## src/rtl/adder_accumulator.sv

```systemverilog
// Registered accumulator around a gate-level 4-bit ripple adder: operands arrive over
// valid/ready, the adder is given SETTLE_CYCLES to resolve, then sum and flags are captured.

module FullAdder4bit (
    input  logic [3:0] a_i,
    input  logic [3:0] b_i,
    input  logic       cin_i,
    output logic [3:0] sum_o,
    output logic       cout_o,
    output logic       ovf_o
);
    logic [4:0] c;

    assign c[0] = cin_i;

    for (genvar i = 0; i < 4; i++) begin : g_fa
        assign sum_o[i] = a_i[i] ^ b_i[i] ^ c[i];
        assign c[i+1]   = (a_i[i] & b_i[i]) | (c[i] & (a_i[i] ^ b_i[i]));
    end

    assign cout_o = c[4];
    // Signed overflow: carry into the sign bit differs from carry out of it.
    assign ovf_o  = c[4] ^ c[3];
endmodule

module adder_accumulator #(
    parameter int unsigned SETTLE_CYCLES = 4,
    parameter int unsigned COUNT_WIDTH   = 8
) (
    input  logic                   clk,
    input  logic                   reset,
    input  logic                   clear,
    input  logic                   in_valid,
    output logic                   in_ready,
    input  logic [3:0]             in_operand,
    output logic [3:0]             acc,
    output logic                   acc_carry,
    output logic                   acc_overflow,
    output logic                   sticky_overflow,
    output logic                   out_valid,
    output logic [COUNT_WIDTH-1:0] op_count
);
    localparam int unsigned CW = (SETTLE_CYCLES > 1) ? $clog2(SETTLE_CYCLES) : 1;
    localparam logic [CW-1:0] SETTLE_LOAD = CW'(SETTLE_CYCLES - 1);

    typedef enum logic {
        S_IDLE,
        S_SETTLE
    } state_e;

    state_e                 state_q, state_d;
    logic [CW-1:0]          cnt_q, cnt_d;
    logic [3:0]             b_q, b_d;
    logic [3:0]             acc_q, acc_d;
    logic                   carry_q, carry_d;
    logic                   ovf_q, ovf_d;
    logic                   sticky_q, sticky_d;
    logic                   ovalid_q, ovalid_d;
    logic [COUNT_WIDTH-1:0] count_q, count_d;

    logic [3:0]             add_sum;
    logic                   add_cout;
    logic                   add_ovf;

    FullAdder4bit u_adder (
        .a_i    (acc_q),
        .b_i    (b_q),
        .cin_i  (1'b0),
        .sum_o  (add_sum),
        .cout_o (add_cout),
        .ovf_o  (add_ovf)
    );

    always_comb begin
        state_d  = state_q;
        cnt_d    = cnt_q;
        b_d      = b_q;
        acc_d    = acc_q;
        carry_d  = carry_q;
        ovf_d    = ovf_q;
        sticky_d = sticky_q;
        ovalid_d = 1'b0;
        count_d  = count_q;
        in_ready = 1'b0;

        if (clear) begin
            state_d  = S_IDLE;
            cnt_d    = '0;
            acc_d    = '0;
            carry_d  = 1'b0;
            ovf_d    = 1'b0;
            sticky_d = 1'b0;
            count_d  = '0;
        end else begin
            unique case (state_q)
                S_IDLE: begin
                    in_ready = !reset;
                    if (in_valid) begin
                        b_d     = in_operand;
                        cnt_d   = SETTLE_LOAD;
                        state_d = S_SETTLE;
                    end
                end
                S_SETTLE: begin
                    if (cnt_q != '0) begin
                        cnt_d = cnt_q - CW'(1);
                    end else begin
                        acc_d    = add_sum;
                        carry_d  = add_cout;
                        ovf_d    = add_ovf;
                        sticky_d = sticky_q | add_ovf;
                        ovalid_d = 1'b1;
                        if (count_q != '1) begin
                            count_d = count_q + COUNT_WIDTH'(1);
                        end
                        state_d  = S_IDLE;
                    end
                end
                default: state_d = S_IDLE;
            endcase
        end
    end

    always_ff @(posedge clk or posedge reset) begin
        if (reset) begin
            state_q  <= S_IDLE;
            cnt_q    <= '0;
            b_q      <= '0;
            acc_q    <= '0;
            carry_q  <= 1'b0;
            ovf_q    <= 1'b0;
            sticky_q <= 1'b0;
            ovalid_q <= 1'b0;
            count_q  <= '0;
        end else begin
            state_q  <= state_d;
            cnt_q    <= cnt_d;
            b_q      <= b_d;
            acc_q    <= acc_d;
            carry_q  <= carry_d;
            ovf_q    <= ovf_d;
            sticky_q <= sticky_d;
            ovalid_q <= ovalid_d;
            count_q  <= count_d;
        end
    end

    assign acc             = acc_q;
    assign acc_carry       = carry_q;
    assign acc_overflow    = ovf_q;
    assign sticky_overflow = sticky_q;
    assign out_valid       = ovalid_q;
    assign op_count        = count_q;
endmodule

```

## config.mk

```make
export PLATFORM = ihp-sg13g2
export DESIGN_NAME = adder_accumulator
export DESIGN_NICKNAME = d
export VERILOG_FILES = /design/src/rtl/adder_accumulator.sv
export SDC_FILE = /design/constraint.sdc
export NUM_CORES = 1
export LEC_CHECK = 0
export ABC_CLOCK_PERIOD_IN_PS = 2000
export CAP_MARGIN = 20
export CORE_MARGIN = 20
export CORE_UTILIZATION = 34
export CTS_CLUSTER_SIZE = 8
export DETAILED_ROUTE_END_ITERATION = 8
export DONT_BUFFER_PORTS = 1
export PLACE_DENSITY = 0.58
export REMOVE_ABC_BUFFERS = 1
export SKIP_LAST_GASP = 1
export SYNTH_ARGS = -nofsm -noshare
export SYNTH_HDL_FRONTEND = slang
export SYNTH_SLANG_ARGS = --single-unit
```

## constraint.sdc

```tcl
create_clock -name clk -period 2 [get_ports clk]
set_clock_uncertainty 0.15 [all_clocks]
set_input_delay 0.1 -clock clk [delete_from_list [all_inputs] [get_ports clk]]
set_output_delay 0.1 -clock clk [all_outputs]
set_load 0.01 [all_outputs]
```

==> impl_metrics.tcl, run 1 <==
set metrics [dict create \
    status "completed" \
    r2r-start "state_q" \
    grt_pass1_vias 867 \
    cts_tree "done" \
    routed_wl_mm 3.74 \
    crit_path_max_fanout 8 \
    fp-row-count 19 \
    gr-usage-all-layers 0.0383 \
    n_tap_cell 0 \
    power.leakage_nw 215 \
    setup_viol_count_final 0 \
    grt_max_degree 18 \
    cts.sinks 23 \
    core_um2 5580 \
    nNetsFinal 141 \
    p_per_area_nw_per_um2 430 \
    synth.avg_cell_area_um2 17.8 \
    cts_buffer_depth 2 \
    synth_comb_area_leader "simple AND/OR/NAND/NOR gates" \
    synth_area_um2 2060 \
    ff2ff_path_depth 6 \
    hold_class "in2async" \
    synth_cell_types 24 \
    wl_metal2_mm 1.93 \
    fp.dieW_um 118 \
    crit_arrival_ns 1.46 \
    drt_iter0_drc 42 \
    setup_tns_ns 0 \
    post-route-min-period_ns 1.53 \
    clk_pin_slew_ns 0.05 \
    irDropWorstVdd_mv 1.82 \
    crit_required_ns 1.93 \
    antenna_found_initial 0 \
    ff2ff_setup_slack_ns 0.74 \
    ys_ff_latch 23 \
    drcViolationCount 0 \
    cts_root_buffer "buf_4" \
    hold_ws_ns 0.00264 \
    fin_crit_sh 0.767 \
    die_h_um 118 \
    die-area_um2 13900 \
    maxSlewHeadroom 0.912 \
    crit_type "in2reg" \
    start_util 0.370 \
    gp_congestion 0.504 \
    numPortBuffers 0 \
    drive_gt1_frac 0.0606 \
    cts_buffers 5 \
    clk_latency_ns 0.19 \
    ys_warn_count 1 \
    wl_metal4_um 54 \
    fmax_mhz 652 \
    synth_mux_area_frac 0.0703 \
    routed_via_density 6.29 \
    num_antenna_cells 0 \
    fin_util 0.407 \
    hold_viol 0 \
    htree_levels 2 \
    cp-start-kind "input pin" \
    synth_cells 116 \
    ctsResizeCount 0 \
    synthSimpleGateAreaFrac 0.243 \
    slew_violations 0 \
    endpoint_kind "flip-flop" \
    reg2reg_to "op_count[7]" \
    synth_ff_type "dfrbpq_1" \
    fanout_violations 0 \
    grt_setup_unrepaired "no" \
    max_cap_violations 0 \
    dr.pass1.iters 4 \
    routed-via-count 830 \
    syn2layout_area_growth_pct 10.2 \
    synth_compound_area_frac 0.0588 \
    wl_metal3_mm 1.76 \
    grt_overflow 0 \
    yosys.area_share.xor_xnor 0.0562 \
    wl_per_cell_um 28.3 \
    grt_pass1_wl_mm 5.78 \
    seq_area_frac_synth 0.546 \
    place.detailed.hpwl_mm 2.62 \
    boundaryPins 25 \
    worst_slew_pin_slew_ns 0.222 \
    antenna_left 0 \
]
flip-flops by register name, indices dropped and copies added (netlist names):
| signal | cells |
|---|---|
| b_q | 4 |
| state_q | 1 |
| acc_overflow | 1 |
| acc | 4 |
| acc_carry | 1 |
| op_count | 8 |
| cnt_q | 2 |
| sticky_overflow | 1 |
| out_valid | 1 |
per-layer routing:
| layer | vias up | GRT usage | share of wire |
|---|---|---|---|
| Metal2 | 377 | 0.0935 | 0.52 |
| Metal4 | 0 | 0 | 0.014 |
| Metal1 | 442 | - | - |
| Metal5 | - | 0 | 0 |
| Metal3 | 11 | 0.0634 | 0.47 |
stage by stage:
stage                     area (µm²)  power [mW]  cells  setup slack, ns
after floorplan                 2030       0.754    112            0.888
after global placement          2070       0.774    117            0.758
after detailed placement        2070       0.775    117            0.753
after CTS                       2260       0.984    130            0.564
after global routing            2280        1.01    132            0.376
final                           2280       0.978    132            0.466
cells by family after synthesis:
group           count (synthesis)
xor+xnor                        8
flops                          23
compound gates                 13
simple gates                   56
buf+inv                         8
mux                             8
cells in the mapped netlist, drive strengths merged (2+ instances only):
master / number / area, µm²
dfrbpq: 23 / 1130
nor2: 16 / 120
nand2: 12 / 90.7
mux2: 8 / 145
xor2: 7 / 102
and2: 6 / 54.4
o21ai: 6 / 54.4
a21oi: 5 / 45.4
nor3: 5 / 45.4
buf: 4 / 32.7
inv: 4 / 21.8
and4: 3 / 43.5
nand3: 3 / 27.2
nor2b: 3 / 27.2
a22oi: 2 / 21.7
and3: 2 / 25.4
nand4: 2 / 21.8
or2: 2 / 18.1
what timing repair did:
item | in CTS | in global routing
setup buffers | 0 | 0
hold buffers | 7 | 0
endpoints found under the setup margin | 0 | 0
endpoints found under the hold margin | 23 | 0
critical path: stages:
cell and delay [ns]:
dlygate4sd3_1 0.41, buf_1 0.18, buf_1 0.19, inv_1 0.15, and3_1 0.23, mux2_1 0.19
final cells by class:
type                            instances  area [µm²]
Timing Repair Buffer                   14         165
Clock buffer                            5        72.6
Multi-Input combinational cell         85         884
Inverter                                4        21.8
Fill cell                             355        3310
Sequential cell                        23        1130
Clock inverter                          1        5.44
report_power, final:
part | switching [mW] | internal, mW | total, mW
logic | 0.0408 | 0.0471 | 0.0879
registers | 0.0281 | 0.665 | 0.693
clock network | 0.103 | 0.0938 | 0.197
total | 0.172 | 0.805 | 0.978
worst max path at each step:
stage	from	end	slack, ns
3_5_place_dp	state_q	acc[3]	0.75
6_report	clear	b_q[2]	0.47
2_1_floorplan	cnt_q[0]	acc[3]	0.89
5_1_grt	clear	b_q[2]	0.38
4_1_cts	clear	b_q[0]	0.56
3_3_place_gp	state_q	acc[3]	0.76
cells in the final DEF, fill, tap and decap left out, drive strengths merged:
cell type / Yosys / layout
dfrbpq: 23 / 23
nor2: 16 / 16
nand2: 12 / 12
buf: 4 / 12
mux2: 8 / 8
xor2: 7 / 7
dlygate4sd3: 0 / 7
o21ai: 6 / 6
and2: 6 / 6
inv: 4 / 5
a21oi: 5 / 5
nor3: 5 / 5
nor2b: 3 / 3
nand3: 3 / 3
and4: 3 / 3
and3: 2 / 2
a22oi: 2 / 2
or2: 2 / 2
nand4: 2 / 2
nand2b: 1 / 1
xnor2: 1 / 1
nand3b: 1 / 1
Note: power is estimated with default switching activity, not from simulation.
==> inputs of run 2 (changes only) <==
Settings changed: ABC_CLOCK_PERIOD_IN_PS 2000 to 1550.
Clock period 2 ns to 1.55 ns, I/O delays scaled along.
==> run 2 against run 1 <==
- die area unchanged
- first-iteration DRC count rose by 9.5%
- sequential cell count did not move
- sequential power rose by 29%
==> impl_metrics.tcl, run 2 (same netlist as run 1, synthesis figures left out) <==
set metrics [dict create \
    setup_tns_ns 0 \
    core_um2 5580 \
    top_usage_layer "Metal2" \
    crit_path_max_fanout 8 \
    routed_via_density 6.28 \
    clk_pin_slew_ns 0.04 \
    boundaryPins 25 \
    worst_slew_pin_slew_ns 0.221 \
    fp.dieW_um 118 \
    setup_viol_count_final 0 \
    use_metal4 0 \
    fin_crit_sh 0.938 \
    gr-usage-all-layers 0.0371 \
    die-area_um2 13900 \
    cts_tree "done" \
    num_antenna_cells 0 \
    grt_setup_unrepaired "no" \
    grt_pass1_vias 798 \
    start_util 0.370 \
    post-route-min-period_ns 1.45 \
    grt_overflow 0 \
    status "completed" \
    multiInputGateArea_um2 884 \
    grtUsagemetal2 0.0857 \
    crit_start "clear" \
    cts.sinks 23 \
    htree_levels 2 \
    routed-via-count 829 \
    final_cell_count_no_fill 132 \
    clk_latency_ns 0.19 \
    crit_type "in2reg" \
    antenna_left 0 \
    syn2layout_area_growth_pct 10.3 \
    p_per_area_nw_per_um2 551 \
    place.detailed.hpwl_mm 2.66 \
    routed_wl_mm 3.62 \
    mostFrequentLayoutCells "dfrbpq_1, nor2_1, nand2_1" \
    fanout_violations 0 \
    largest_register_ffs 8 \
    die_h_um 118 \
    fmax_mhz 688 \
    maxSlewHeadroom 0.912 \
    drcViolationCount 0 \
    drive_gt1_frac 0.0758 \
    register_area_um2 1130 \
    hold_class "in2async" \
    grt_use_metal3 0.0650 \
    max_cap_violations 0 \
    dr.pass1.iters 4 \
    numPortBuffers 0 \
    nNetsFinal 141 \
    r2r-start "state_q" \
    cts_buffers 5 \
    endpoint_kind "flip-flop" \
    hold_viol 0 \
    wl_per_cell_um 27.4 \
    ff2ff_path_depth 6 \
    fillers 350 \
    n_tap_cell 0 \
    cts_root_buffer "buf_4" \
    gp_congestion 0.504 \
    antenna_found_initial 0 \
    crit_arrival_ns 1.38 \
    slew_violations 0 \
    reg2reg_to "op_count[5]" \
    grt_pass1_wl_mm 5.45 \
    irDropWorstVdd_mv 2.78 \
    cp-start-kind "input pin" \
    final_common_cell "dfrbpq_1" \
    crit_required_ns 1.48 \
    power.leakage_nw 215 \
    fp-row-count 19 \
    ff2ff_setup_slack_ns 0.28 \
    drt_iter0_drc 46 \
    grt_max_degree 18 \
    cts_setup_buffers 0 \
    place_inst 117 \
    cts_buffer_depth 2 \
]
[run 2: area by class of cell]
| class | count | area share |
|---|---|---|
| Inverter | 4 | 0.0104 |
| Clock inverter | 1 | 0.00239 |
| Timing Repair Buffer | 14 | 0.0725 |
| Sequential cell | 23 | 0.495 |
| Multi-Input combinational cell | 85 | 0.388 |
| Clock buffer | 5 | 0.0319 |
[run 2: critical path, cell delays in order]
cell	delay [ns]
dlygate4sd3_1	0.41
buf_1	0.22
buf_1	0.22
a21oi_1	0.06
dlygate4sd3_1	0.39
[run 2: worst max-delay path by stage]
| stage | depth (start not counted) | end | slack [ns] |
|---|---|---|---|
| CTS | 4 | b_q[3] | 0.16 |
| floorplan | 5 | acc[3] | 0.44 |
| detailed placement | 6 | op_count[5] | 0.29 |
| global route | 6 | b_q[3] | 0.06 |
| finish | 5 | cnt_q[0] | 0.1 |
| global placement | 6 | acc[3] | 0.35 |
[run 2: repair_timing]
action | 4_1_cts | 5_1_grt
endpoints found under the setup margin | 0 | 4
hold buffers | 7 | 0
gates resized for setup | 0 | 2
hold endpoints to repair | 23 | 0
[run 2: stage by stage]
step / instance area (µm²) / hold WS [ns] / utilization / power (mW) / setup WS (ns)
2_1_floorplan: 2030 / -0.0198 / - / 0.973 / 0.438
3_3_place_gp: 2070 / -0.00785 / 0.370 / 1.00 / 0.352
3_5_place_dp: 2070 / -0.00282 / 0.370 / 1.00 / 0.294
4_1_cts: 2260 / 0.0172 / 0.405 / 1.26 / 0.160
5_1_grt: 2280 / 0.0249 / 0.408 / 1.30 / 0.0567
6_report: 2280 / 0.0120 / 0.408 / 1.25 / 0.0967
[run 2: power by group]
| group | total [mW] | internal (mW) | switching (mW) |
|---|---|---|---|
| clock | 0.244 | 0.121 | 0.123 |
| sequential | 0.895 | 0.858 | 0.0370 |
| combinational | 0.115 | 0.0612 | 0.0533 |
[run 2: layer usage]
| layer | wire (µm) | vias up | part of all wire |
|---|---|---|---|
| Metal5 | 0 | - | 0 |
| Metal4 | 13 | 0 | 0.0036 |
| Metal3 | 1760 | 8 | 0.49 |
| Metal2 | 1850 | 377 | 0.51 |
| Metal1 | - | 444 | - |
==> inputs of run 3 (changes only) <==
Settings changed: SYNTH_HIERARCHICAL set to 1.
==> run 3 against run 2 <==
- non-clock buffer count stayed put
- hold slack got worse by 0.0057 ns
- wire length rose by 10%
- fmax increased by 8.3%
- synthesized cell count grew 11%
- sequential cell count unchanged
- global-route usage rose by 0.33 points
- critical path depth grew 1
- highest routed layer unchanged
- combinational power is 25% higher
==> impl_metrics.tcl, run 3 <==
set metrics [dict create \
    synth_common_cells "dfrbpq_1, nand2_1, a21oi_1" \
    synth_cells 129 \
    synth.avg_cell_area_um2 17.1 \
    htree_levels 2 \
    ys_warn_count 4 \
    final_common_cell "dfrbpq_1" \
    cts_buffer_depth 2 \
    fp.dieW_um 121 \
    setup_viol_count_final 0 \
    routed_via_density 6.03 \
    routed-via-count 892 \
    hold_class "in2async" \
    synth_cell_types 29 \
    fillers 409 \
    die-area_um2 14500 \
    numPortBuffers 0 \
    fin_ws_ns 0.208 \
    fp-row-count 20 \
    crit_type "reg2reg" \
    grt_setup_unrepaired "no" \
    nNetsFinal 157 \
    yosysMostFrequentCell "dfrbpq_1" \
    yosysTopAreaCell "dfrbpq_1" \
    multiInputGateArea_um2 998 \
    antenna_found_initial 0 \
    start_util 0.364 \
    ys_ff_latch 23 \
    fanout_violations 0 \
    register_area_um2 1130 \
    clk_latency_ns 0.19 \
    slew_violations 0 \
    power.leakage_nw 231 \
    grt_overflow 0 \
    crit_path_max_fanout 8 \
    synth_ff_type "dfrbpq_1" \
    core_um2 6060 \
    endpoint_kind "flip-flop" \
    largest_register_ffs 8 \
    wl_per_cell_um 27.0 \
    gr-usage-all-layers 0.0404 \
    crit_required_ns 1.47 \
    dr.pass1.iters 4 \
    n_tap_cell 0 \
    seq_area_frac_synth 0.511 \
    cp-start-kind "flip-flop" \
    mostFrequentLayoutCells "dfrbpq_1, nand2_1, a21oi_1" \
    num_antenna_cells 0 \
    place.detailed.hpwl_mm 2.85 \
    gp_congestion 0.486 \
    maxSlewHeadroom 0.887 \
    crit_arrival_ns 1.26 \
    post-place-ws_ns 0.211 \
    grt_max_degree 23 \
    worst_slew_pin_slew_ns 0.283 \
    cts_root_buffer "buf_4" \
    grt_pass1_wl_mm 6.22 \
    fmax_mhz 745 \
    p_per_area_nw_per_um2 534 \
    clk_pin_slew_ns 0.05 \
    antenna_left 0 \
    cts.sinks 23 \
    fin_crit_sh 0.866 \
    setup_tns_ns 0 \
    drive_gt1_frac 0.0676 \
    drcViolationCount 0 \
    drt_iter0_drc 22 \
    grt_pass1_vias 931 \
    cts_buffers 5 \
    synth_area_um2 2200 \
    die_h_um 121 \
    post-route-min-period_ns 1.34 \
    yosys.area.top_type_share 0.511 \
    routed_wl_mm 4.00 \
    irDropWorstVdd_mv 2.59 \
    boundaryPins 25 \
    cts_tree "done" \
    synth_area_leaders "dfrbpq_1, mux2_1, nand2_1" \
    syn2layout_area_growth_pct 9.96 \
    status "completed" \
    hold_viol 0 \
    max_cap_violations 0 \
]
run 3: changes by cell type after synthesis, moves of 6 or more:
cell | previous run | this run
xnor2_1 | 1 | 8
nand2_1 | 11 | 19
a21oi_1 | 5 | 13
xor2_1 | 7 | 1
run 3: final timing paths:
| check | from | end | slack (ns) | cells after the start |
|---|---|---|---|---|
| worst max-delay path | acc[1] | sticky_overflow | 0.21 | 6 |
| worst min-delay path | reset | op_count[7] | 0.006 | 1 |
| worst max register to register | acc[1] | sticky_overflow | 0.21 | 6 |
| worst min register to register | sticky_overflow | sticky_overflow | 0.18 | 2 |
| max in group asynchronous | reset | out_valid | 0.94 | 2 |
| min in group clk | in_valid | b_q[1] | 0.03 | 2 |
run 3: metal layers:
metal | vias to the layer above | GRT usage | routed length, µm
Metal2 | 399 | 0.0977 | 2140
Metal3 | 4 | 0.0676 | 1830
Metal1 | 489 | - | -
Metal4 | 0 | 0 | 20
Metal5 | - | 0 | 0
run 3: what timing repair did:
| action | CTS | global route |
|---|---|---|
| hold buffers | 6 | 0 |
| hold endpoints to repair | 23 | 0 |
| resized for setup | 0 | 0 |
| setup buffers | 0 | 0 |
run 3: critical path, cell delays in order, from the launching register on:
cell and delay, ns:
dfrbpq_1 0.29, nor2_1 0.08, a21o_1 0.13, a221oi_1 0.25, mux2_1 0.22, nand2_1 0.05, a21oi_1 0.07
run 3: layout make-up:
| type | instances | share of cell area |
|---|---|---|
| Tie cell | 3 | 0.00898 |
| Sequential cell | 23 | 0.465 |
| Clock inverter | 1 | 0.00225 |
| Clock buffer | 5 | 0.0299 |
| Timing Repair Buffer | 14 | 0.0644 |
| Inverter | 8 | 0.0180 |
| Multi-Input combinational cell | 94 | 0.412 |
run 3: kinds of logic after synthesis:
family                 Yosys count  synth area share
buffers and inverters           11            0.0329
XOR/XNOR                         9            0.0593
AND/OR/NAND/NOR                 57             0.236
AO/OA/AOI/OAI                   20            0.0913
flip-flops                      23             0.511
multiplexers                     8            0.0658
other                            1           0.00329
run 3: stage by stage:
stage	hold WS (ns)	total power [mW]	utilization	cells	instance area [µm²]
after floorplan	-0.0198	1.00	-	128	2190
after global placement	-0.00965	1.03	0.366	132	2220
after detailed placement	-0.00968	1.03	0.366	132	2220
after CTS	0.0236	1.30	0.395	144	2400
after global routing	0.0325	1.35	0.400	148	2420
final	0.00626	1.29	0.400	148	2420
run 3: power breakdown:
group | switching [mW] | internal [mW] | total, mW
Combinational | 0.0672 | 0.0764 | 0.144
Clock | 0.134 | 0.121 | 0.256
Sequential | 0.0397 | 0.855 | 0.894
Total | 0.241 | 1.05 | 1.29
